This design was run with a modified .lib file in place of the original IHP SG13G2 PDK's. Gate delays, capacitances and power were changed (see the excerpt below), so these are not the results of the original IHP SG13G2. The PDK's .lef, .gds and wire RC files are unchanged.

File: src/rtl/rv32i_types.sv
// Shared RV32I core types: load funct3 encodings and the writeback entry record.
package rv32i_types;

  localparam logic [2:0] F3_LB  = 3'b000;
  localparam logic [2:0] F3_LH  = 3'b001;
  localparam logic [2:0] F3_LW  = 3'b010;
  localparam logic [2:0] F3_LBU = 3'b100;
  localparam logic [2:0] F3_LHU = 3'b101;

  localparam int XLEN_DEF   = 32;
  localparam int PREG_W_DEF = 6;
  localparam int ROB_W_DEF  = 5;

  // Default-width writeback record; wb_arbiter rebuilds it from its own parameters.
  typedef struct packed {
    logic                  we;
    logic [PREG_W_DEF-1:0] tag;
    logic [ROB_W_DEF-1:0]  rob;
    logic [XLEN_DEF-1:0]   data;
  } wb_entry_t;

  function automatic int wrap_inc(input int cur, input int n);
    return (cur + 1 >= n) ? 0 : cur + 1;
  endfunction

endpackage

File: src/rtl/wb_fifo.sv
// Per-channel result FIFO: power-of-2 depth, generic entry type, sync clear.
module wb_fifo #(
  parameter int  DEPTH = 4,
  parameter type T     = logic [7:0]
) (
  input  logic                   clk,
  input  logic                   rst_n,
  input  logic                   clr,
  input  logic                   push,
  input  logic                   pop,
  input  T                       din,
  output T                       dout,
  output logic                   full,
  output logic                   empty,
  output logic [$clog2(DEPTH):0] count
);

  localparam int AW = $clog2(DEPTH);
  localparam logic [AW:0] FULL_CNT = (AW+1)'(DEPTH);

  T              mem_q [DEPTH];
  logic [AW-1:0] wr_ptr_q, wr_ptr_d, rd_ptr_q, rd_ptr_d;
  logic [AW:0]   count_q, count_d;
  logic          do_push, do_pop;

  assign full  = (count_q == FULL_CNT);
  assign empty = (count_q == '0);
  assign count = count_q;
  assign dout  = mem_q[rd_ptr_q];

  always_comb begin
    do_push  = push && !full;
    do_pop   = pop && !empty;
    wr_ptr_d = wr_ptr_q;
    rd_ptr_d = rd_ptr_q;
    count_d  = count_q;
    if (clr) begin
      wr_ptr_d = '0;
      rd_ptr_d = '0;
      count_d  = '0;
    end else begin
      // Pointers are AW bits wide, so +1 wraps at DEPTH on its own.
      if (do_push) wr_ptr_d = wr_ptr_q + 1'b1;
      if (do_pop)  rd_ptr_d = rd_ptr_q + 1'b1;
      count_d = count_q + {{AW{1'b0}}, do_push} - {{AW{1'b0}}, do_pop};
    end
  end

  always_ff @(posedge clk or negedge rst_n) begin
    if (!rst_n) begin
      wr_ptr_q <= '0;
      rd_ptr_q <= '0;
      count_q  <= '0;
    end else begin
      wr_ptr_q <= wr_ptr_d;
      rd_ptr_q <= rd_ptr_d;
      count_q  <= count_d;
    end
  end

  always_ff @(posedge clk) begin
    if (do_push && !clr) mem_q[wr_ptr_q] <= din;
  end

endmodule

File: src/rtl/wb_arbiter.sv
// Writeback stage: per-channel FIFOs, round-robin grant onto NUM_WP ports, load align.
// Optional WB_STALL_CNT_EN adds per-channel saturating stall counters.
module wb_arbiter
  import rv32i_types::*;
#(
  parameter int NUM_CH     = 4,
  parameter int NUM_WP     = 2,
  parameter int FIFO_DEPTH = 4,
  parameter int XLEN       = 32,
  parameter int PREG_W     = 6,
  parameter int ROB_W      = 5,
  parameter int LOAD_CH    = 0
) (
  input  logic                           clk,
  input  logic                           rst_n,
  input  logic                           flush,
  input  logic [NUM_CH-1:0]              ch_valid,
  output logic [NUM_CH-1:0]              ch_ready,
  input  logic [NUM_CH-1:0]              ch_we,
  input  logic [NUM_CH-1:0][PREG_W-1:0]  ch_tag,
  input  logic [NUM_CH-1:0][ROB_W-1:0]   ch_rob,
  input  logic [NUM_CH-1:0][XLEN-1:0]    ch_data,
  input  logic [2:0]                     ld_funct3,
  input  logic [1:0]                     ld_addr_lo,
  output logic [NUM_WP-1:0]              wp_valid,
  output logic [NUM_WP-1:0]              wp_we,
  output logic [NUM_WP-1:0][PREG_W-1:0]  wp_tag,
  output logic [NUM_WP-1:0][ROB_W-1:0]   wp_rob,
  output logic [NUM_WP-1:0][XLEN-1:0]    wp_data,
  output logic [63:0]                    commit_cnt
`ifdef WB_STALL_CNT_EN
  ,
  output logic [NUM_CH-1:0][15:0]        stall_cnt
`endif
);

  localparam int CW = $clog2(FIFO_DEPTH) + 1;
  localparam int PW = (NUM_CH > 1) ? $clog2(NUM_CH) : 1;
  localparam logic [CW-1:0] FULL_CNT = CW'(FIFO_DEPTH);

  typedef struct packed {
    logic              we;
    logic [PREG_W-1:0] tag;
    logic [ROB_W-1:0]  rob;
    logic [XLEN-1:0]   data;
  } entry_t;

  entry_t [NUM_CH-1:0]          enq, head;
  logic   [NUM_CH-1:0]          push, pop, full, empty, grant;
  logic   [NUM_CH-1:0][CW-1:0]  count;
  logic   [NUM_WP-1:0][PW-1:0]  port_sel;
  logic   [NUM_WP-1:0]          port_used;
  int                           n_gnt, last_ch;

  logic [PW-1:0]               rr_ptr_q, rr_ptr_d;
  logic [63:0]                 commit_cnt_q, commit_cnt_d;
  logic [NUM_WP-1:0]           wp_valid_q, wp_valid_d, wp_we_q, wp_we_d;
  logic [NUM_WP-1:0][PREG_W-1:0] wp_tag_q, wp_tag_d;
  logic [NUM_WP-1:0][ROB_W-1:0]  wp_rob_q, wp_rob_d;
  logic [NUM_WP-1:0][XLEN-1:0]   wp_data_q, wp_data_d;

  // Load alignment happens before the FIFO so heads are already final data.
  logic [XLEN-1:0] ld_word, ld_data;
  logic [7:0]      ld_byte;
  logic [15:0]     ld_half;

  always_comb begin
    ld_word = ch_data[LOAD_CH];
    ld_byte = ld_word[{ld_addr_lo, 3'b000} +: 8];
    ld_half = ld_addr_lo[1] ? ld_word[31:16] : ld_word[15:0];
    case (ld_funct3)
      F3_LB:   ld_data = {{(XLEN-8){ld_byte[7]}}, ld_byte};
      F3_LBU:  ld_data = {{(XLEN-8){1'b0}}, ld_byte};
      F3_LH:   ld_data = {{(XLEN-16){ld_half[15]}}, ld_half};
      F3_LHU:  ld_data = {{(XLEN-16){1'b0}}, ld_half};
      F3_LW:   ld_data = ld_word;
      default: ld_data = '0;
    endcase
  end

  for (genvar i = 0; i < NUM_CH; i++) begin : g_ch
    assign enq[i]      = {ch_we[i], ch_tag[i], ch_rob[i],
                          (i == LOAD_CH) ? ld_data : ch_data[i]};
    assign ch_ready[i] = rst_n && !flush && (count[i] != FULL_CNT);
    assign push[i]     = ch_valid[i] && ch_ready[i] && !full[i];

    wb_fifo #(.DEPTH(FIFO_DEPTH), .T(entry_t)) u_fifo (
      .clk   (clk),
      .rst_n (rst_n),
      .clr   (flush),
      .push  (push[i]),
      .pop   (pop[i]),
      .din   (enq[i]),
      .dout  (head[i]),
      .full  (full[i]),
      .empty (empty[i]),
      .count (count[i])
    );
  end

  // Scan from rr_ptr, handing ports out in scan order until they run out.
  always_comb begin
    int idx;
    grant     = '0;
    port_sel  = '0;
    port_used = '0;
    n_gnt     = 0;
    last_ch   = int'(rr_ptr_q);
    idx       = 0;
    for (int k = 0; k < NUM_CH; k++) begin
      idx = int'(rr_ptr_q) + k;
      if (idx >= NUM_CH) idx = idx - NUM_CH;
      if (!empty[idx] && n_gnt < NUM_WP) begin
        grant[idx]       = 1'b1;
        port_sel[n_gnt]  = PW'(idx);
        port_used[n_gnt] = 1'b1;
        last_ch          = idx;
        n_gnt            = n_gnt + 1;
      end
    end
  end

  always_comb begin
    pop          = '0;
    wp_valid_d   = '0;
    wp_we_d      = '0;
    wp_tag_d     = wp_tag_q;
    wp_rob_d     = wp_rob_q;
    wp_data_d    = wp_data_q;
    rr_ptr_d     = rr_ptr_q;
    commit_cnt_d = commit_cnt_q;
    if (!flush) begin
      pop = grant;
      for (int p = 0; p < NUM_WP; p++) begin
        if (port_used[p]) begin
          wp_valid_d[p] = 1'b1;
          wp_we_d[p]    = head[port_sel[p]].we;
          wp_tag_d[p]   = head[port_sel[p]].tag;
          wp_rob_d[p]   = head[port_sel[p]].rob;
          wp_data_d[p]  = head[port_sel[p]].we ? head[port_sel[p]].data : '0;
        end
      end
      if (|grant) rr_ptr_d = PW'(wrap_inc(last_ch, NUM_CH));
      commit_cnt_d = commit_cnt_q + 64'(n_gnt);
    end
  end

  always_ff @(posedge clk or negedge rst_n) begin
    if (!rst_n) begin
      rr_ptr_q     <= '0;
      commit_cnt_q <= '0;
      wp_valid_q   <= '0;
      wp_we_q      <= '0;
      wp_tag_q     <= '0;
      wp_rob_q     <= '0;
      wp_data_q    <= '0;
    end else begin
      rr_ptr_q     <= rr_ptr_d;
      commit_cnt_q <= commit_cnt_d;
      wp_valid_q   <= wp_valid_d;
      wp_we_q      <= wp_we_d;
      wp_tag_q     <= wp_tag_d;
      wp_rob_q     <= wp_rob_d;
      wp_data_q    <= wp_data_d;
    end
  end

  assign wp_valid   = wp_valid_q;
  assign wp_we      = wp_we_q;
  assign wp_tag     = wp_tag_q;
  assign wp_rob     = wp_rob_q;
  assign wp_data    = wp_data_q;
  assign commit_cnt = commit_cnt_q;

`ifdef WB_STALL_CNT_EN
  logic [NUM_CH-1:0][15:0] stall_cnt_q, stall_cnt_d;

  // Survives flush on purpose: it measures arbitration pressure across flushes.
  always_comb begin
    stall_cnt_d = stall_cnt_q;
    for (int i = 0; i < NUM_CH; i++) begin
      if (!empty[i] && !grant[i] && stall_cnt_q[i] != 16'hFFFF)
        stall_cnt_d[i] = stall_cnt_q[i] + 16'd1;
    end
  end

  always_ff @(posedge clk or negedge rst_n) begin
    if (!rst_n) stall_cnt_q <= '0;
    else        stall_cnt_q <= stall_cnt_d;
  end

  assign stall_cnt = stall_cnt_q;
`endif

endmodule

File: config.mk
export PLATFORM = ihp-sg13g2
export DESIGN_NAME = wb_arbiter
export DESIGN_NICKNAME = d
export VERILOG_FILES = /design/src/rtl/rv32i_types.sv /design/src/rtl/wb_fifo.sv /design/src/rtl/wb_arbiter.sv
export SDC_FILE = /design/constraint.sdc
export NUM_CORES = 1
export LEC_CHECK = 0
export BUFFER_PORTS_ARGS = -buffer_cell sg13g2_buf_2
export CAP_MARGIN = 20
export CORE_MARGIN = 17
export CORE_UTILIZATION = 60
export CTS_BUF_LIST = sg13g2_buf_8
export DETAILED_ROUTE_END_ITERATION = 10
export GPL_ROUTABILITY_DRIVEN = 0
export LIB_FILES = /design/modified/sg13g2_stdcell_typ_1p20V_25C.lib
export PLACE_DENSITY = 0.8
export SYNTH_ARGS = -nofsm -noshare
export SYNTH_HDL_FRONTEND = slang
export SYNTH_HIERARCHICAL = 1
export SYNTH_SLANG_ARGS = --single-unit
File: constraint.sdc
create_clock -name clk -period 7 [get_ports clk]
set_input_delay 0.35 -clock clk [delete_from_list [all_inputs] [get_ports clk]]
set_output_delay 0.35 -clock clk [all_outputs]
set_load 0.005 [all_outputs]
File: ihp-sg13g2_excerpts/config.mk
# Excerpt of ihp-sg13g2/config.mk
# A value set with ?= is a default, which the design's own settings replace.
export DONT_USE_CELLS += \
sg13g2_lgcp_1 \
sg13g2_sighold \
sg13g2_slgcp_1 \
sg13g2_dfrbp_2
export CORE_MARGIN ?= 17.5
export PLACE_DENSITY ?= 0.65
export MIN_ROUTING_LAYER    ?= Metal2
export MAX_ROUTING_LAYER    ?= Metal5
File: ihp-sg13g2_excerpts/tech.lef
# Excerpt of ihp-sg13g2/lef/sg13g2_tech.lef
LAYER Metal1
  TYPE ROUTING ;
  DIRECTION HORIZONTAL ;
  PITCH 0.42 ;
  WIDTH 0.16 ;
END Metal1
LAYER Metal2
  TYPE ROUTING ;
  DIRECTION VERTICAL ;
  PITCH 0.48 ;
  WIDTH 0.20 ;
END Metal2
LAYER Metal3
  TYPE ROUTING ;
  DIRECTION HORIZONTAL ;
  PITCH 0.42 ;
  WIDTH 0.20 ;
END Metal3
LAYER Metal4
  TYPE ROUTING ;
  DIRECTION VERTICAL ;
  PITCH 0.48 ;
  WIDTH 0.20 ;
END Metal4
LAYER Metal5
  TYPE ROUTING ;
  DIRECTION HORIZONTAL ;
  PITCH 0.42 ;
  WIDTH 0.20 ;
END Metal5
# Excerpt of ihp-sg13g2/lef/sg13g2_stdcell.lef
SITE CoreSite
  CLASS CORE ;
  SIZE 0.48 BY 3.78 ;
END CoreSite
File: ihp-sg13g2_excerpts/setRC.tcl
# Excerpt of ihp-sg13g2/setRC.tcl
# kohm/um and pF/um, for estimates until the routed wires are extracted.
set_layer_rc -layer Metal2 -resistance 2.53519E-03 -capacitance 1.69121E-04
set_layer_rc -layer Metal3 -resistance 1.54329E-03 -capacitance 1.82832E-04
set_layer_rc -layer Metal4 -resistance 6.31424E-04 -capacitance 1.66454E-04
set_layer_rc -layer Metal5 -resistance 6.84051E-04 -capacitance 8.57431E-05
set_wire_rc -signal -resistance 2.07259E-03 -capacitance 1.73072E-04
set_wire_rc -clock -resistance 2.48603E-03 -capacitance 1.44812E-04
File: ihp-sg13g2_excerpts/modified/cells.lib
/* modified .lib (not the original values) */
/* An excerpt, not the whole library; the values are the modified ones that the flow read. It holds,
   for a selection of cell families, the type with the most total area after synthesis of run 1.
   Some cells of the worst setup path after layout of run 1 are included. Delay tables are given for
   some arcs of that path, cut to the rows and columns near its slews and loads. The other tables
   are samples, cut to their first index points. Everything else is left out. */
/* /design/modified/sg13g2_stdcell_typ_1p20V_25C.lib (modified) */
library (sg13g2_stdcell_typ_1p20V_25C) {
  delay_model : table_lookup;
  capacitive_load_unit (1,pf);
  leakage_power_unit : "1pW";
  time_unit : "1ns";
  voltage_unit : "1V";
  nom_voltage : 1.2;
  power_lut_template (POWER_7x7ds1) {
    variable_1 : input_transition_time;
    variable_2 : total_output_net_capacitance;
  }
  lu_table_template (TIMING_DELAY_7x7ds1) {
    variable_1 : input_net_transition;
    variable_2 : total_output_net_capacitance;
  }
  power_lut_template (passive_POWER_7x1ds1) {
    variable_1 : input_transition_time;
  }
  cell (sg13g2_a21o_1) {
    area : 12.7008;
    cell_leakage_power : 136.135;
    pin (X) {
      direction : "output";
      function : "((A1*A2)+B1)";
    }
    pin (A1) {
      direction : "input";
      capacitance : 0.00260888;
    }
    pin (A2) {
      direction : "input";
      capacitance : 0.00269505;
    }
    pin (B1) {
      direction : "input";
      capacitance : 0.00252636;
    }
  }
  cell (sg13g2_a21oi_1) {
    area : 9.072;
    pin (Y) {
      direction : "output";
      function : "!((A1*A2)+B1)";
      timing () {
        related_pin : "A2";
        timing_sense : negative_unate;
        timing_type : combinational;
        cell_fall (TIMING_DELAY_7x7ds1) {
          index_1 ("0.0186, 0.0966, 0.174, 0.3294, 0.6408");
          index_2 ("0.001, 0.0234, 0.039");
          values ( \
            "0.0725858, 0.229483, 0.33574", \
            "0.120392, 0.291468, 0.398606", \
            "0.151817, 0.345152, 0.456603", \
            "0.195525, 0.433687, 0.558084", \
            "0.254963, 0.572406, 0.724212" \
          );
        }
      }
    }
    pin (A1) {
      direction : "input";
      capacitance : 0.00289336;
    }
    pin (A2) {
      direction : "input";
      capacitance : 0.00292751;
    }
    pin (B1) {
      direction : "input";
      capacitance : 0.00276316;
    }
  }
  cell (sg13g2_and3_1) {
    area : 12.7008;
    cell_leakage_power : 118.796;
    pin (X) {
      direction : "output";
      function : "(A*B*C)";
      timing () {
        related_pin : "A";
        timing_sense : positive_unate;
        timing_type : combinational;
        cell_rise (TIMING_DELAY_7x7ds1) {
          index_1 ("0.0186, 0.0966");
          index_2 ("0.001, 0.0234, 0.039");
          values ( \
            "0.155528, 0.286329, 0.362385", \
            "0.210541, 0.342225, 0.418779" \
          );
        }
      }
    }
    pin (A) {
      direction : "input";
      capacitance : 0.00329644;
    }
    pin (B) {
      direction : "input";
      capacitance : 0.00326873;
    }
    pin (C) {
      direction : "input";
      capacitance : 0.00327922;
    }
  }
  cell (sg13g2_buf_1) {
    area : 7.2576;
    pin (X) {
      direction : "output";
      function : "A";
      timing () {
        related_pin : "A";
        timing_sense : positive_unate;
        timing_type : combinational;
        cell_rise (TIMING_DELAY_7x7ds1) {
          index_1 ("0.0966, 0.174, 0.3294, 0.6408");
          index_2 ("0.0234, 0.039, 0.0648");
          values ( \
            "0.192504, 0.248809, 0.34145", \
            "0.220305, 0.276502, 0.3693", \
            "0.261488, 0.31758, 0.409958", \
            "0.32122, 0.376831, 0.469092" \
          );
        }
      }
    }
    pin (A) {
      direction : "input";
      capacitance : 0.00205968;
    }
  }
  cell (sg13g2_buf_16) {
    area : 45.36;
    cell_leakage_power : 1413.1;
    pin (X) {
      direction : "output";
      function : "A";
      internal_power () {
        related_pin : "A";
        rise_power (POWER_7x7ds1) {
          index_1 ("0.0186, 0.0966, 0.174");
          index_2 ("0.001, 0.3744");
          values ( \
            "0.116464, 0.129605", \
            "0.114632, 0.123753", \
            "0.116498, 0.121754" \
          );
        }
      }
    }
    pin (A) {
      direction : "input";
      capacitance : 0.0155154;
    }
  }
  cell (sg13g2_dfrbpq_1) {
    area : 48.9888;
    cell_leakage_power : 525.831;
    pin (Q) {
      direction : "output";
      function : "IQ";
      timing () {
        related_pin : "CLK";
        timing_sense : non_unate;
        timing_type : rising_edge;
        cell_fall (TIMING_DELAY_7x7ds1) {
          index_1 ("0.0186, 0.0966");
          index_2 ("0.001, 0.0234");
          values ( \
            "0.223713, 0.303221", \
            "0.278246, 0.357937" \
          );
        }
      }
    }
    pin (CLK) {
      direction : "input";
      capacitance : 0.00365598;
      internal_power () {
        rise_power (passive_POWER_7x1ds1) {
          index_1 ("0.0186, 0.0966");
          values ( \
            "0.0154655, 0.0149247" \
          );
        }
      }
    }
    pin (D) {
      direction : "input";
      capacitance : 0.0018739;
    }
    pin (RESET_B) {
      direction : "input";
      capacitance : 0.00671439;
    }
    ff (IQ,IQN) {
      clear : "RESET_B'";
      clocked_on : "CLK";
      next_state : "D";
    }
  }
  cell (sg13g2_inv_1) {
    area : 5.4432;
    cell_leakage_power : 108.366;
    pin (Y) {
      direction : "output";
      function : "!(A)";
      timing () {
        related_pin : "A";
        timing_sense : negative_unate;
        timing_type : combinational;
        cell_rise (TIMING_DELAY_7x7ds1) {
          index_1 ("0.0186, 0.0966");
          index_2 ("0.001, 0.0234, 0.039");
          values ( \
            "0.0275567, 0.113762, 0.171704", \
            "0.0533768, 0.170688, 0.230938" \
          );
        }
      }
    }
    pin (A) {
      direction : "input";
      capacitance : 0.00278143;
    }
  }
  cell (sg13g2_mux2_1) {
    area : 18.144;
    cell_leakage_power : 376.899;
    pin (X) {
      direction : "output";
      function : "(!S*A0)+(S*A1)";
      timing () {
        related_pin : "A0";
        timing_sense : positive_unate;
        timing_type : combinational;
        cell_rise (TIMING_DELAY_7x7ds1) {
          index_1 ("0.0186, 0.0966");
          index_2 ("0.001, 0.0234");
          values ( \
            "0.12442, 0.235637", \
            "0.180349, 0.29209" \
          );
        }
      }
      internal_power () {
        related_pin : "S";
        rise_power (POWER_7x7ds1) {
          index_1 ("0.0186, 0.0966, 0.174");
          index_2 ("0.001, 0.0234");
          values ( \
            "0.0134336, 0.0139969", \
            "0.0132984, 0.0138332", \
            "0.0132523, 0.0136822" \
          );
        }
      }
    }
    pin (A0) {
      direction : "input";
      capacitance : 0.00275274;
    }
    pin (A1) {
      direction : "input";
      capacitance : 0.00285576;
    }
    pin (S) {
      direction : "input";
      capacitance : 0.00499981;
    }
  }
  cell (sg13g2_nand3_1) {
    area : 9.072;
    cell_leakage_power : 105.494;
    pin (Y) {
      direction : "output";
      function : "!(A*B*C)";
      timing () {
        related_pin : "C";
        timing_sense : negative_unate;
        timing_type : combinational;
        cell_fall (TIMING_DELAY_7x7ds1) {
          index_1 ("0.0966, 0.174, 0.3294, 0.6408");
          index_2 ("0.001, 0.0234");
          values ( \
            "0.0969847, 0.261803", \
            "0.11687, 0.292714", \
            "0.144201, 0.345652", \
            "0.179863, 0.433333" \
          );
        }
      }
    }
    pin (A) {
      direction : "input";
      capacitance : 0.00319654;
    }
    pin (B) {
      direction : "input";
      capacitance : 0.00334053;
    }
    pin (C) {
      direction : "input";
      capacitance : 0.00330688;
    }
  }
  cell (sg13g2_nor2_1) {
    area : 7.2576;
    cell_leakage_power : 92.0451;
    pin (Y) {
      direction : "output";
      function : "!(A+B)";
    }
    pin (A) {
      direction : "input";
      capacitance : 0.00276702;
    }
    pin (B) {
      direction : "input";
      capacitance : 0.00265634;
    }
  }
  cell (sg13g2_nor3_1) {
    area : 9.072;
    pin (Y) {
      direction : "output";
      function : "!(A+B+C)";
      timing () {
        related_pin : "A";
        timing_sense : negative_unate;
        timing_type : combinational;
        cell_rise (TIMING_DELAY_7x7ds1) {
          index_1 ("0.0186, 0.0966");
          index_2 ("0.001, 0.0234, 0.039");
          values ( \
            "0.0928876, 0.333478, 0.498692", \
            "0.123831, 0.366611, 0.532342" \
          );
        }
      }
    }
    pin (A) {
      direction : "input";
      capacitance : 0.00273999;
    }
    pin (B) {
      direction : "input";
      capacitance : 0.00275026;
    }
    pin (C) {
      direction : "input";
      capacitance : 0.00263787;
    }
  }
  cell (sg13g2_o21ai_1) {
    area : 9.072;
    cell_leakage_power : 102.578;
    pin (Y) {
      direction : "output";
      function : "!((A1+A2)*B1)";
      timing () {
        related_pin : "A2";
        timing_sense : negative_unate;
        timing_type : combinational;
        cell_rise (TIMING_DELAY_7x7ds1) {
          index_1 ("0.174, 0.3294");
          index_2 ("0.001, 0.0234");
          values ( \
            "0.176923, 0.467476", \
            "0.225471, 0.572932" \
          );
        }
      }
    }
    pin (A1) {
      direction : "input";
      capacitance : 0.00414701;
    }
    pin (A2) {
      direction : "input";
      capacitance : 0.00410894;
    }
    pin (B1) {
      direction : "input";
      capacitance : 0.00394784;
    }
  }
  cell (sg13g2_or2_1) {
    area : 9.072;
    cell_leakage_power : 149.363;
    pin (X) {
      direction : "output";
      function : "(A+B)";
      timing () {
        related_pin : "A";
        timing_sense : positive_unate;
        timing_type : combinational;
        cell_rise (TIMING_DELAY_7x7ds1) {
          index_1 ("0.0186, 0.0966, 0.174");
          index_2 ("0.001, 0.0234, 0.039");
          values ( \
            "0.0597487, 0.129681, 0.17572", \
            "0.0991422, 0.16963, 0.215725", \
            "0.124547, 0.195956, 0.242008" \
          );
        }
      }
    }
    pin (A) {
      direction : "input";
      capacitance : 0.00237;
    }
    pin (B) {
      direction : "input";
      capacitance : 0.00220524;
    }
  }
  cell (sg13g2_tiehi) {
    area : 7.2576;
    cell_leakage_power : 46.4529;
    pin (L_HI) {
      direction : "output";
      function : "1";
    }
  }
  cell (sg13g2_xnor2_1) {
    area : 14.5152;
    cell_leakage_power : 231.773;
    pin (Y) {
      direction : "output";
      function : "!(A^B)";
      timing () {
        related_pin : "A";
        timing_sense : non_unate;
        timing_type : combinational;
        cell_rise (TIMING_DELAY_7x7ds1) {
          index_1 ("0.0186, 0.0966");
          index_2 ("0.001, 0.0234, 0.039");
          values ( \
            "0.107704, 0.369102, 0.547167", \
            "0.162237, 0.432794, 0.61158" \
          );
        }
      }
    }
    pin (A) {
      direction : "input";
      capacitance : 0.00573423;
    }
    pin (B) {
      direction : "input";
      capacitance : 0.00519008;
    }
  }
}
The following results are with the modified .lib, not the original.
Cells and area after synthesis of run 1, for the excerpt's cell types --
Cells by type:
- dfrbpq_1 | number 888, area 43502.1 sq um
- mux2_1 | number 823, area 14932.5 sq um
- buf_16 | number 70, area 3175.2 sq um
- nand3_1 | number 153, area 1388.0 sq um
- xnor2_1 | number 54, area 783.8 sq um
- o21ai_1 | number 82, area 743.9 sq um
- a21o_1 | number 52, area 660.4 sq um
- buf_1 | number 79, area 573.4 sq um
- inv_1 | number 88, area 479.0 sq um
- nor2_1 | number 56, area 406.4 sq um
- nor3_1 | number 40, area 362.9 sq um
- a21oi_1 | number 38, area 344.7 sq um
- and3_1 | number 19, area 241.3 sq um
- or2_1 | number 10, area 90.7 sq um
- tiehi | number 4, area 29.0 sq um
- types not in the excerpt (25) | number 684, area 12655.1 sq um
- all cells | number 3140, area 80368.5 sq um

Worst setup path after layout of run 1, arc by arc --
Extracted parasitics: loads include the wires, and delays are computed at the effective capacitance, not at the whole load.
Launch: path kind reg-to-reg, launch clock arrival 0.5279 ns
Arc by arc:
- dfrbpq_1 | pins CLK -> Q, transitions rise -> fall, input wire delay 0.0000 ns, slew at the input 0.0477 ns, load 0.0156 pF, cell delay 0.2958 ns, output arrival 0.8237 ns
- nor3_1 | pins A -> Y, transitions fall -> rise, input wire delay 0.0001 ns, slew at the input 0.0809 ns, load 0.0216 pF, cell delay 0.3400 ns, output arrival 1.1638 ns
- buf_1 | pins A -> X, transitions rise -> rise, input wire delay 0.0002 ns, slew at the input 0.3589 ns, load 0.0360 pF, cell delay 0.3120 ns, output arrival 1.4761 ns
- buf_1 | pins A -> X, transitions rise -> rise, input wire delay 0.0004 ns, slew at the input 0.1981 ns, load 0.0302 pF, cell delay 0.2510 ns, output arrival 1.7275 ns
- a21oi_1 | pins A2 -> Y, transitions rise -> fall, input wire delay 0.0002 ns, slew at the input 0.1670 ns, load 0.0058 pF, cell delay 0.1896 ns, output arrival 1.9173 ns
- o21ai_1 | pins A2 -> Y, transitions fall -> rise, input wire delay 0.0000 ns, slew at the input 0.2142 ns, load 0.0074 pF, cell delay 0.2770 ns, output arrival 2.1943 ns
- a21oi_1 | pins A2 -> Y, transitions rise -> fall, input wire delay 0.0001 ns, slew at the input 0.2219 ns, load 0.0070 pF, cell delay 0.2209 ns, output arrival 2.4152 ns
- nor2_1 | pins B -> Y, transitions fall -> rise, input wire delay 0.0001 ns, slew at the input 0.1348 ns, load 0.0276 pF, cell delay 0.2953 ns, output arrival 2.7107 ns
- buf_1 | pins A -> X, transitions rise -> rise, input wire delay 0.0002 ns, slew at the input 0.2948 ns, load 0.0363 pF, cell delay 0.2984 ns, output arrival 3.0093 ns
- buf_1 | pins A -> X, transitions rise -> rise, input wire delay 0.0003 ns, slew at the input 0.1988 ns, load 0.0426 pF, cell delay 0.2951 ns, output arrival 3.3047 ns
- buf_1 | pins A -> X, transitions rise -> rise, input wire delay 0.0013 ns, slew at the input 0.2308 ns, load 0.0496 pF, cell delay 0.3286 ns, output arrival 3.6346 ns
- buf_1 | pins A -> X, transitions rise -> rise, input wire delay 0.0017 ns, slew at the input 0.2675 ns, load 0.0346 pF, cell delay 0.2851 ns, output arrival 3.9214 ns
- buf_1 | pins A -> X, transitions rise -> rise, input wire delay 0.0002 ns, slew at the input 0.1900 ns, load 0.0302 pF, cell delay 0.2488 ns, output arrival 4.1704 ns
- buf_1 | pins A -> X, transitions rise -> rise, input wire delay 0.0003 ns, slew at the input 0.1670 ns, load 0.0401 pF, cell delay 0.2776 ns, output arrival 4.4483 ns
- nand3_1 | pins C -> Y, transitions rise -> fall, input wire delay 0.0007 ns, slew at the input 0.2179 ns, load 0.0062 pF, cell delay 0.1668 ns, output arrival 4.6158 ns
- a21o_1 | pins A1 -> X, transitions fall -> fall, input wire delay 0.0001 ns, slew at the input 0.1190 ns, load 0.0064 pF, cell delay 0.2378 ns, output arrival 4.8536 ns
- nand3_1 | pins B -> Y, transitions fall -> rise, input wire delay 0.0001 ns, slew at the input 0.0624 ns, load 0.0034 pF, cell delay 0.0617 ns, output arrival 4.9154 ns
At the end point: arrival time 4.9154 ns, required time 7.3555 ns, setup slack 2.4401 ns

The following results are with the modified .lib, not the original.
==> results.toml, run 1 <==
[critical_path]
start_kind = "flop"
critical_path_class = "flop to flop"
crit_buf_inv = 8
crit_path_top_delay_cell = "nor3_1"
crit_family = "buffers and inverters"
arrival_ns = 4.92
path_max_fanout = 8
cpPeakStageDelay_ns = 0.34
cpMostUsedCell = "buf_1"
crit_path_end_kind = "flop"
cp.required_ns = 7.36
worstPathCellList = "nor3_1, buf_1, buf_1, a21oi_1, o21ai_1, a21oi_1, nor2_1, buf_1, buf_1, buf_1, buf_1, buf_1, buf_1, nand3_1, a21o_1, nand3_1"

[hold_path]
hold_path_class = "primary input to flop"

[job]
maxCapViolations = 0

[drt]
drc = 0
detail-route-antenna-nets = 0
vias_per_cell = 6.25
dr_wl_metal3_um = 64500
dr.pass1.iters = 5
metal2_length_um = 82400
vias = 27500
wirelength_um = 151000
drtIter0Drc = 1650
wl_per_cell_um = 34.3
wl_metal4_um = 3880

[clocking]
clkLatencyLatePin_ns = 0.54
cts_tree = "done"
post-cts-setup-buffers = 0
cts_resized = 0
clk_path_buf_depth = 3
htreeDepth = 4
root_buffer = "buf_8"
clock-sinks = 888
holdBufCountCts = 0
cts_buffers = 129
clk_pin_slew_worst_paths_ns = 0.05

[floorplanning]
tap_cells = 0
core_um2 = 133000
die-area_um2 = 160000
ios = 346
die_h_um = 400
num_rows = 96
start_util_pct = 60.6
die_x_um = 400

[synthesis]
yosysTopAreaCell = "dfrbpq_1"
synthMostInstantiatedCell = "dfrbpq_1"
synthTopCellsByArea = "dfrbpq_1, mux2_1, mux4_1"
synth_top_cells_by_count = "dfrbpq_1, mux2_1, mux4_1, nand3_1, nand2_1"
ys_ff_latch = 888
synthFlopType = "dfrbpq_1"
syn_area_per_cell_um2 = 25.6
synth.distinct_cells = 40
synth_cells = 3140
yosysWarnings = 7
netlist_area_um2 = 80400
yosysSeqAreaShare_pct = 54.1
synth_top_area_share_pct = 54.1

[timing]
fin_crit_sh_pct = 65.1
finalMaxSlewViolations = 0
finalHoldViolCount = 0
setup-violations-final = 0
tightest_slew_ns = 0.941
rsz0062_at_grt = "false"
setup_tns_ns = 0
drv_fanout = 1
fin_skew_ns = 0.0149
fmaxAchievable_mhz = 219
min_period_ns = 4.56
slew_headroom_pct = 62.5
setup_ws_ns = 2.44

[power_and_ir_drop]
leakagePower_uw = 3.01
p_int_uw = 13600
switching_share_pct = 13.9
pwr-share-comb_pct = 9.8
power_density_nw_per_um2 = 178
power_frac_seq_pct = 67.8
finalPower_uw = 15800
clkPwrFrac_pct = 22.5
switching_power_uw = 2190
ir_drop_v = 0.00387

[final_layout]
drive_gt1_share_pct = 11.7
fin_area_um2 = 88800
num-fill-cells = 5867
diodes = 0
synthToLayoutAreaGrowth_pct = 10.5
postLayoutCoreUtil_pct = 67.0
nets = 4581

[global_route]
grt_pass1_wl_um = 222000
grt_max_degree = 17
grt_use_total_pct = 12.0
grt_pass1_vias = 29000
grt_overflow = 0
antenna_found_initial = 0

[placed_design]
dp_hpwl_um = 120000
port_buffers = 345
dp_slack_ns = 2.58
placed_cell_area_um2 = 85700

[outcome]
violations = "fanout limit"
status = "complete, but fails checks"
==> logic make-up (layout without fill, tap and decap cells) <==
logic type      after synthesis  after routing  synth area share [%]
xor+xnor                     77             77                  1.39
flops                       888            888                  54.1
other cells                   4            704                0.0361
simple gates                567            567                  6.53
mux                        1015           1015                  27.6
buf+inv                     350            908                  7.22
compound gates              239            239                  3.13
==> worst reg2reg max path: stages (launching register included) <==
cell and delay [ns]:
dfrbpq_1 0.30, nor3_1 0.34, buf_1 0.31, buf_1 0.25, a21oi_1 0.19, o21ai_1 0.28
a21oi_1 0.22, nor2_1 0.30, buf_1 0.30, buf_1 0.30, buf_1 0.33, buf_1 0.29
buf_1 0.25, buf_1 0.28, nand3_1 0.17, a21o_1 0.24, nand3_1 0.06
==> state kept, by name (all words and copies together), names as in the netlist <==
name,count
commit_cnt,64
g_ch.u_fifo/wr_ptr_q,8
wp_valid,2
g_ch.u_fifo/count,12
wp_rob,10
rr_ptr_q,2
wp_data,64
wp_tag,12
wp_we,2
g_ch.u_fifo/mem_q,704
g_ch.u_fifo/rd_ptr_q,8
==> layer usage <==
| metal | part of all wire, % | vias to the layer above | global-route usage [%] |
|---|---|---|---|
| Metal5 | 0.14 | - | 0.0403 |
| Metal3 | 43 | 606 | 18.3 |
| Metal1 | - | 14200 | - |
| Metal2 | 55 | 12700 | 30.4 |
| Metal4 | 2.6 | 9 | 0.235 |
==> final timing paths <==
check                                              from                          end  slack (ns)  cells past startpoint
worst max-delay path            g_ch[3].u_fifo/count[0]                  wp_data[37]        2.44                     16
worst min-delay path                        ch_data[92]  g_ch[2].u_fifo/mem_q[2][28]        0.13                      2
worst max register to register  g_ch[3].u_fifo/count[0]                  wp_data[37]        2.44                     16
worst min register to register              wp_data[58]                  wp_data[58]        0.46                      2
max in group asynchronous                         rst_n      g_ch[3].u_fifo/count[1]        3.82                      9
min in group asynchronous                         rst_n               commit_cnt[19]        0.23                      1
==> power by group through the flow <==
stage | logic (µW) | registers, µW | clock network [µW]
3_5_place_dp | 1520 | 10800 | 0
4_1_cts | 1530 | 10700 | 3560
2_1_floorplan | 1090 | 10700 | 0
5_1_grt | 1630 | 10700 | 3740
6_report | 1540 | 10700 | 3550
3_3_place_gp | 1500 | 10800 | 0
==> cell usage in the layout, fill, tap and decap left out, types with 23 or more instances in the layout <==
master    Yosys  routed
dfrbpq_1    888     888
nand2_1     108     108
tiehi         4     704
nor3_1       40      40
buf_8        27     130
nand3_1     153     153
mux2_1      823     823
xnor2_1      54      54
buf_2        53     346
buf_1        79     333
mux4_1      187     187
o21ai_1      82      82
nand4_1      59      59
a21o_1       52      52
nor2_1       56      56
xor2_1       23      23
inv_1        88      94
nor2b_1      27      27
a22oi_1      57      57
a21oi_1      38      38
==> metrics by stage <==
stage	hold slack [ns]	std cells
detailed placement	0.448	4262
finish	0.134	4398
global placement	0.431	4262
CTS	0.0596	4398
global route	0.0388	4398
floorplan	0.431	3840
==> final cells by class <==
| class | instances | area, µm² | area share, % |
|---|---|---|---|
| clock buffer | 130 | 3070 | 3.45 |
| clock inverter | 6 | 32.7 | 0.0368 |
| inverter | 93 | 526 | 0.592 |
| multi-input combinational | 1898 | 31000 | 34.9 |
| sequential | 888 | 43500 | 49.0 |
| tie | 704 | 5110 | 5.75 |
| timing repair buffer | 679 | 5560 | 6.25 |
Power figures use the tool's default switching activity.
==> run 2, diff against run 1 <==
--- a/config.mk
+++ b/config.mk
@@ -5,15 +5,16 @@
 export SDC_FILE = /design/constraint.sdc
 export NUM_CORES = 1
 export LEC_CHECK = 0
+export ABC_AREA = 1
 export BUFFER_PORTS_ARGS = -buffer_cell sg13g2_buf_2
 export CAP_MARGIN = 20
 export CORE_MARGIN = 17
-export CORE_UTILIZATION = 60
+export CORE_UTILIZATION = 55
 export CTS_BUF_LIST = sg13g2_buf_8
 export DETAILED_ROUTE_END_ITERATION = 10
 export GPL_ROUTABILITY_DRIVEN = 0
 export LIB_FILES = /design/modified/sg13g2_stdcell_typ_1p20V_25C.lib
-export PLACE_DENSITY = 0.8
+export PLACE_DENSITY = 0.77
 export SYNTH_ARGS = -nofsm -noshare
 export SYNTH_HDL_FRONTEND = slang
 export SYNTH_HIERARCHICAL = 1
==> constraint.sdc (replaced) <==
create_clock -name clk -period 4.16 [get_ports clk]
set_input_delay 0.208 -clock clk [delete_from_list [all_inputs] [get_ports clk]]
set_output_delay 0.208 -clock clk [all_outputs]
set_load 0.005 [all_outputs]
The following results are with the modified .lib, not the original.
==> run 2 against run 1 <==
- the flow still finishes with violations (fanout limit)
- first-iteration DRC count grew 59%
- final cell count is 59% higher
- clock skew grew 0.0058 ns
- area after synthesis rose by 5.1%
- via count increased by 48%
- global-route usage grew 1.3 points
- combinational power grew to 9.2 times the previous value
- flip-flop and latch count did not move
- die area up 13%
- hold slack worse by 0.047 ns
- critical endpoint is now wp_data[7]
==> results.toml, run 2 <==
[clocking]
htreeDepth = 5
clk_path_buf_depth = 4
cts_buffers = 162
clock-sinks = 888
cts_resized = 0
cts_tree = "done"
clkLatencyLatePin_ns = 0.60
clk_pin_slew_worst_paths_ns = 0.05
root_buffer = "buf_8"

[hold_path]
hold_path_class = "primary input to flop"
whs_path_depth = 5
worstHoldEndpoint = "g_ch[3].u_fifo/wr_ptr_q[0]"
hp-start = "ch_valid[3]"

[floorplanning]
tap_cells = 0
die-area_um2 = 181000
start_util_pct = 55.5
num_rows = 103
core_um2 = 152000
die_h_um = 426
ios = 346
die_x_um = 426

[power_and_ir_drop]
power_density_nw_per_um2 = 435
ir_drop_v = 0.0265
finalPower_uw = 42600
leakagePower_uw = 3.43

[global_route]
grt_use_total_pct = 13.3
grt_max_degree = 17
grt_pass1_wl_um = 286000
grt_overflow = 0
antenna_found_initial = 0
grt_pass1_vias = 40100

[critical_path]
start_kind = "flop"
arrival_ns = 4.29
worstReg2RegEnd = "wp_data[7]"
critical_path_class = "flop to flop"
cp.required_ns = 4.56
crit_path_top_delay_cell = "dfrbpq_1"
reg2reg_slack_ns = 0.27
crit_path_end_kind = "flop"
path_max_fanout = 8
cpMostUsedCell = "nand2_1"
reg2reg_depth = 21
cpPeakStageDelay_ns = 0.39
regToRegStartpoint = "g_ch[2].u_fifo/count[1]"
worstPathCellList = "nor3_2, nand2_2, nand2_2, nor2_2, nor2_1, inv_1, nand2_1, nand2_2, nor2_2, nand3_1, nand2_1, inv_1, nand2_1, nand3_1, nand2_1, nand2_1, inv_1, buf_1, buf_1, nand3_1, nand2_1"

[drt]
wirelength_um = 192000
drtIter0Drc = 2630
wl_per_cell_um = 27.4
vias = 40700
dr.pass1.iters = 5
drc = 0
detail-route-antenna-nets = 0
vias_per_cell = 5.83
dr_wl_metal3_um = 86600
metal2_length_um = 95200
wl_metal4_um = 9320

[synthesis]
synthMostInstantiatedCell = "dfrbpq_1"
synthTopCellsByArea = "dfrbpq_1, a21oi_1, o21ai_1"
yosysWarnings = 7
syn_area_per_cell_um2 = 15.6
ys_ff_latch = 888
yosysSeqAreaShare_pct = 51.5
yosysTopAreaCell = "dfrbpq_1"
synth_cells = 5408
synth_top_cells_by_count = "dfrbpq_1, nor2_1, a21oi_1, o21ai_1, inv_1"
synth_top_area_share_pct = 51.5
netlist_area_um2 = 84500
synth.distinct_cells = 36
synthFlopType = "dfrbpq_1"

[placed_design]
port_buffers = 345
dp_hpwl_um = 153000
dp_slack_ns = 0.497

[timing]
min_period_ns = 3.89
fin_skew_ns = 0.0207
setup_tns_ns = 0
finalHoldViolCount = 0
finalMaxSlewViolations = 0
setup_ws_ns = 0.273
fin_crit_sh_pct = 93.4
tightest_slew_ns = 0.748
setup-violations-final = 0
rsz0062_at_grt = "false"
fmaxAchievable_mhz = 257
slew_headroom_pct = 70.2
drv_fanout = 1
holdWs_ns = 0.0874

[outcome]
violations = "fanout limit"
status = "complete, but fails checks"

[final_layout]
largest_reg_flops = 704
layout_commonest_cell = "dfrbpq_1"
synthToLayoutAreaGrowth_pct = 16.0
num-fill-cells = 7778
postLayoutCoreUtil_pct = 64.3
drive_gt1_share_pct = 11.1
final_cell_mix = "dfrbpq_1, nor2_1, a21oi_1"
regMostFlops = "g_ch.u_fifo/mem_q"
nets = 7150
diodes = 0

[job]
maxCapViolations = 0
[run 2: cell types whose count changed in the layout (fill, tap and decap cells not counted), sizes merged, moves of 377 or more]
| cell | before | now |
|---|---|---|
| nand2 | 117 | 494 |
| a21oi | 43 | 835 |
| nor2 | 63 | 846 |
| mux2 | 828 | 88 |
| inv | 99 | 600 |
| o21ai | 82 | 665 |
[run 2: cells by family after synthesis]
kind of cell / synth area share (%)
compound gates: 17.2
xor+xnor: 0.842
buf+inv: 10.6
flops: 51.5
mux: 1.90
other cells: 0.0344
simple gates: 17.9
[run 2: worst max path at each step]
stage                                       start  slack, ns  depth (start not counted)     endpoint
after floorplan           g_ch[0].u_fifo/count[1]       1.37                         22  wp_data[45]
after global placement                rr_ptr_q[0]       0.58                         21   wp_data[6]
after detailed placement  g_ch[0].u_fifo/count[1]       0.50                         19  wp_data[27]
after CTS                 g_ch[0].u_fifo/count[1]       0.45                         20  wp_data[43]
after global routing                  rr_ptr_q[0]       0.05                         21  wp_data[10]
final                     g_ch[2].u_fifo/count[1]       0.27                         21   wp_data[7]
[run 2: where the power goes]
group | internal, µW | switching (µW)
sequential | 20000 | 880
combinational | 6290 | 7840
clock | 5050 | 2550
total | 31400 | 11300
[run 2: metrics by stage]
step	cell area [µm²]	std cells
2_1_floorplan	89600	6108
3_3_place_gp	91400	6654
3_5_place_dp	91400	6654
4_1_cts	97900	6981
5_1_grt	98000	6985
6_report	98000	6985
[run 2: final cells by class]
| cell class | count | area [µm²] | area share (%) |
|---|---|---|---|
| clock buffer | 179 | 4220 | 4.31 |
| clock inverter | 8 | 54.4 | 0.0556 |
| inverter | 592 | 3260 | 3.32 |
| multi-input combinational | 3547 | 32000 | 32.6 |
| sequential | 888 | 43500 | 44.4 |
| tie | 704 | 5110 | 5.21 |
| timing repair buffer | 1067 | 9850 | 10.1 |
[run 2: worst max-delay path: cells and delay by family, from the launching register on]
kind,cells,cell delay (ns)
simple gates,16,2.15
flops,1,0.39
buf+inv,5,1.14
[run 2: layer usage]
layer / vias up / share of wire, % / GRT usage (%)
Metal5: - / 0.33 / 0.113
Metal3: 1191 / 45 / 21.7
Metal1: 20800 / - / -
Metal4: 29 / 4.9 / 0.343
Metal2: 18700 / 50 / 31.9
[run 2: repair_timing]
action	4_1_cts	5_1_grt
hold buffers	140	4
endpoints found under the hold margin	522	5
setup buffers	0	0
==> run 3, diff against run 2 <==
--- a/config.mk
+++ b/config.mk
@@ -6,15 +6,17 @@
 export NUM_CORES = 1
 export LEC_CHECK = 0
 export ABC_AREA = 1
+export ABC_CLOCK_PERIOD_IN_PS = 4400
 export BUFFER_PORTS_ARGS = -buffer_cell sg13g2_buf_2
 export CAP_MARGIN = 20
 export CORE_MARGIN = 17
-export CORE_UTILIZATION = 55
+export CORE_UTILIZATION = 60
 export CTS_BUF_LIST = sg13g2_buf_8
 export DETAILED_ROUTE_END_ITERATION = 10
 export GPL_ROUTABILITY_DRIVEN = 0
 export LIB_FILES = /design/modified/sg13g2_stdcell_typ_1p20V_25C.lib
-export PLACE_DENSITY = 0.77
+export PLACE_DENSITY = 0.8
+export RECOVER_POWER = 50
 export SYNTH_ARGS = -nofsm -noshare
 export SYNTH_HDL_FRONTEND = slang
 export SYNTH_HIERARCHICAL = 1
==> constraint.sdc (replaced) <==
create_clock -name clk -period 4.4 [get_ports clk]
set_input_delay 0.22 -clock clk [delete_from_list [all_inputs] [get_ports clk]]
set_output_delay 0.22 -clock clk [all_outputs]
set_load 0.005 [all_outputs]
The following results are with the modified .lib, not the original.
==> run 3 against run 2 <==
- the flow still finishes with violations (fanout limit)
- routed wire length is 2.9% lower
- worst setup slack better by 0.32 ns
- critical path depth is 2 lower
- fmax is 2.1% higher
- flip-flop and latch count stayed put
- highest routed layer unchanged
==> results.toml, run 3 (synthesized netlist as in run 2, its figures left out) <==
[hold_path]
hold_path_class = "primary input to flop"

[power_and_ir_drop]
power_frac_seq_pct = 51.2
leakagePower_uw = 2.84
switching_share_pct = 26.9
power_density_nw_per_um2 = 406
pwr-share-comb_pct = 34.0
clkPwrFrac_pct = 14.8
p_int_uw = 28200
switching_power_uw = 10400
finalPower_uw = 38500
ir_drop_v = 0.0232

[drt]
drc = 0
dr.pass1.iters = 5
vias = 40200
vias_per_cell = 5.86
wl_per_cell_um = 27.2
drtIter0Drc = 3039
detail-route-antenna-nets = 0
wirelength_um = 186000

[final_layout]
synthToLayoutAreaGrowth_pct = 12.4
num-fill-cells = 6862
regMostFlops = "g_ch.u_fifo/mem_q"
instances_no_fill = 6854
postLayoutCoreUtil_pct = 68.4
final_cell_mix = "dfrbpq_1, nor2_1, a21oi_1"
diodes = 0
drive_gt1_share_pct = 7.34
layout_commonest_cell = "dfrbpq_1"
nets = 7039
largest_reg_flops = 704

[timing]
min_period_ns = 3.81
finalHoldViolCount = 0
drv_fanout = 1
slew_headroom_pct = 62.6
rsz0062_at_grt = "false"
fin_skew_ns = 0.0297
fmaxAchievable_mhz = 263
finalMaxSlewViolations = 0
setup_tns_ns = 0
fin_crit_sh_pct = 86.6
tightest_slew_ns = 0.938
setup-violations-final = 0

[floorplanning]
die-area_um2 = 167000
tap_cells = 0
ios = 346
core_um2 = 139000
num_rows = 98
die_h_um = 409
die_x_um = 409
start_util_pct = 60.8

[critical_path]
path_max_fanout = 8
critical_path_class = "flop to flop"
cp.required_ns = 4.76
crit_path_end_kind = "flop"
start_kind = "flop"
arrival_ns = 4.16

[clocking]
htreeDepth = 4
clk_pin_slew_worst_paths_ns = 0.05
clock-sinks = 888
clkLatencyLatePin_ns = 0.55
cts_tree = "done"
cts_buffers = 129
root_buffer = "buf_8"
clk_path_buf_depth = 3
post-cts-setup-buffers = 0

[job]
maxCapViolations = 0

[global_route]
antenna_found_initial = 0
grt_use_total_pct = 14.0
grt_pass1_vias = 39500
grt_max_degree = 17
grt_pass1_wl_um = 278000
grt_overflow = 0

[placed_design]
port_buffers = 345
dp.cells = 6647
dp_hpwl_um = 151000

[outcome]
status = "complete, but fails checks"
violations = "fanout limit"
[run 3: what timing repair did]
| item | CTS | global route |
|---|---|---|
| hold endpoints to repair | 156 | 13 |
| resized for setup | 0 | 0 |
| hold buffers | 63 | 10 |
[run 3: routing by layer]
metal   global-route usage, %  vias to the layer above  wire length [µm]
Metal5                  0.146                        -               718
Metal4                  0.987                       39             10800
Metal3                   23.3                     1395             84700
Metal2                   32.5                    18200             89900
Metal1                      -                    20500                 -
[run 3: layout make-up]
cell class                      count  area (µm²)  share of cell area [%]
Tie cell                          704        5110                    5.38
Multi-Input combinational cell   3547       31800                    33.5
Clock inverter                      2        10.9                  0.0115
Inverter                          592        3250                    3.43
Sequential cell                   888       43500                    45.8
Timing Repair Buffer              989        8200                    8.63
Clock buffer                      132        3110                    3.28
[run 3: through the flow]
stage | hold slack [ns] | cell area [µm²] | setup WS (ns)
2_1_floorplan | 0.361 | 89600 | 1.61
3_3_place_gp | 0.404 | 91200 | 0.903
3_5_place_dp | 0.405 | 91200 | 0.744
4_1_cts | 0.0000476 | 95300 | 0.717
5_1_grt | -0.00315 | 94900 | 0.322
6_report | 0.0579 | 94900 | 0.591
[run 3: power groups by stage]
stage / clock network, µW / logic, µW / registers [µW]
2_1_floorplan: 0 / 9530 / 19600
3_5_place_dp: 0 / 12800 / 19900
5_1_grt: 6000 / 14200 / 19800
3_3_place_gp: 0 / 12500 / 19900
6_report: 5710 / 13100 / 19700
4_1_cts: 5720 / 12900 / 19700
[run 3: worst paths after layout]
| kind | from | endpoint | slack [ns] | depth (start not counted) |
|---|---|---|---|---|
| worst max-delay path | rr_ptr_q[0] | wp_data[30] | 0.59 | 19 |
| max in group asynchronous | rst_n | wp_valid[1] | 1.47 | 9 |
| worst min-delay path | ch_data[89] | g_ch[2].u_fifo/mem_q[0][25] | 0.06 | 3 |
| min in group asynchronous | rst_n | commit_cnt[41] | 0.40 | 2 |
| worst max register to register | rr_ptr_q[0] | wp_data[30] | 0.59 | 19 |
| worst min register to register | wp_data[62] | wp_data[62] | 0.43 | 2 |
[run 3: critical path, cell delays in order, from the launching register on]
cell	delay (ns)
dfrbpq_1	0.49
buf_1	0.32
nor2_1	0.10
nor2_1	0.14
nand2_1	0.11
nand2_2	0.09
nand2_2	0.13
nand2_1	0.08
nand2_2	0.09
nor2_2	0.21
nand3_1	0.15
nand2_1	0.17
buf_1	0.23
buf_1	0.23
buf_1	0.24
buf_1	0.26
a21oi_1	0.20
o21ai_1	0.15
nand3_1	0.17
nand2_1	0.08
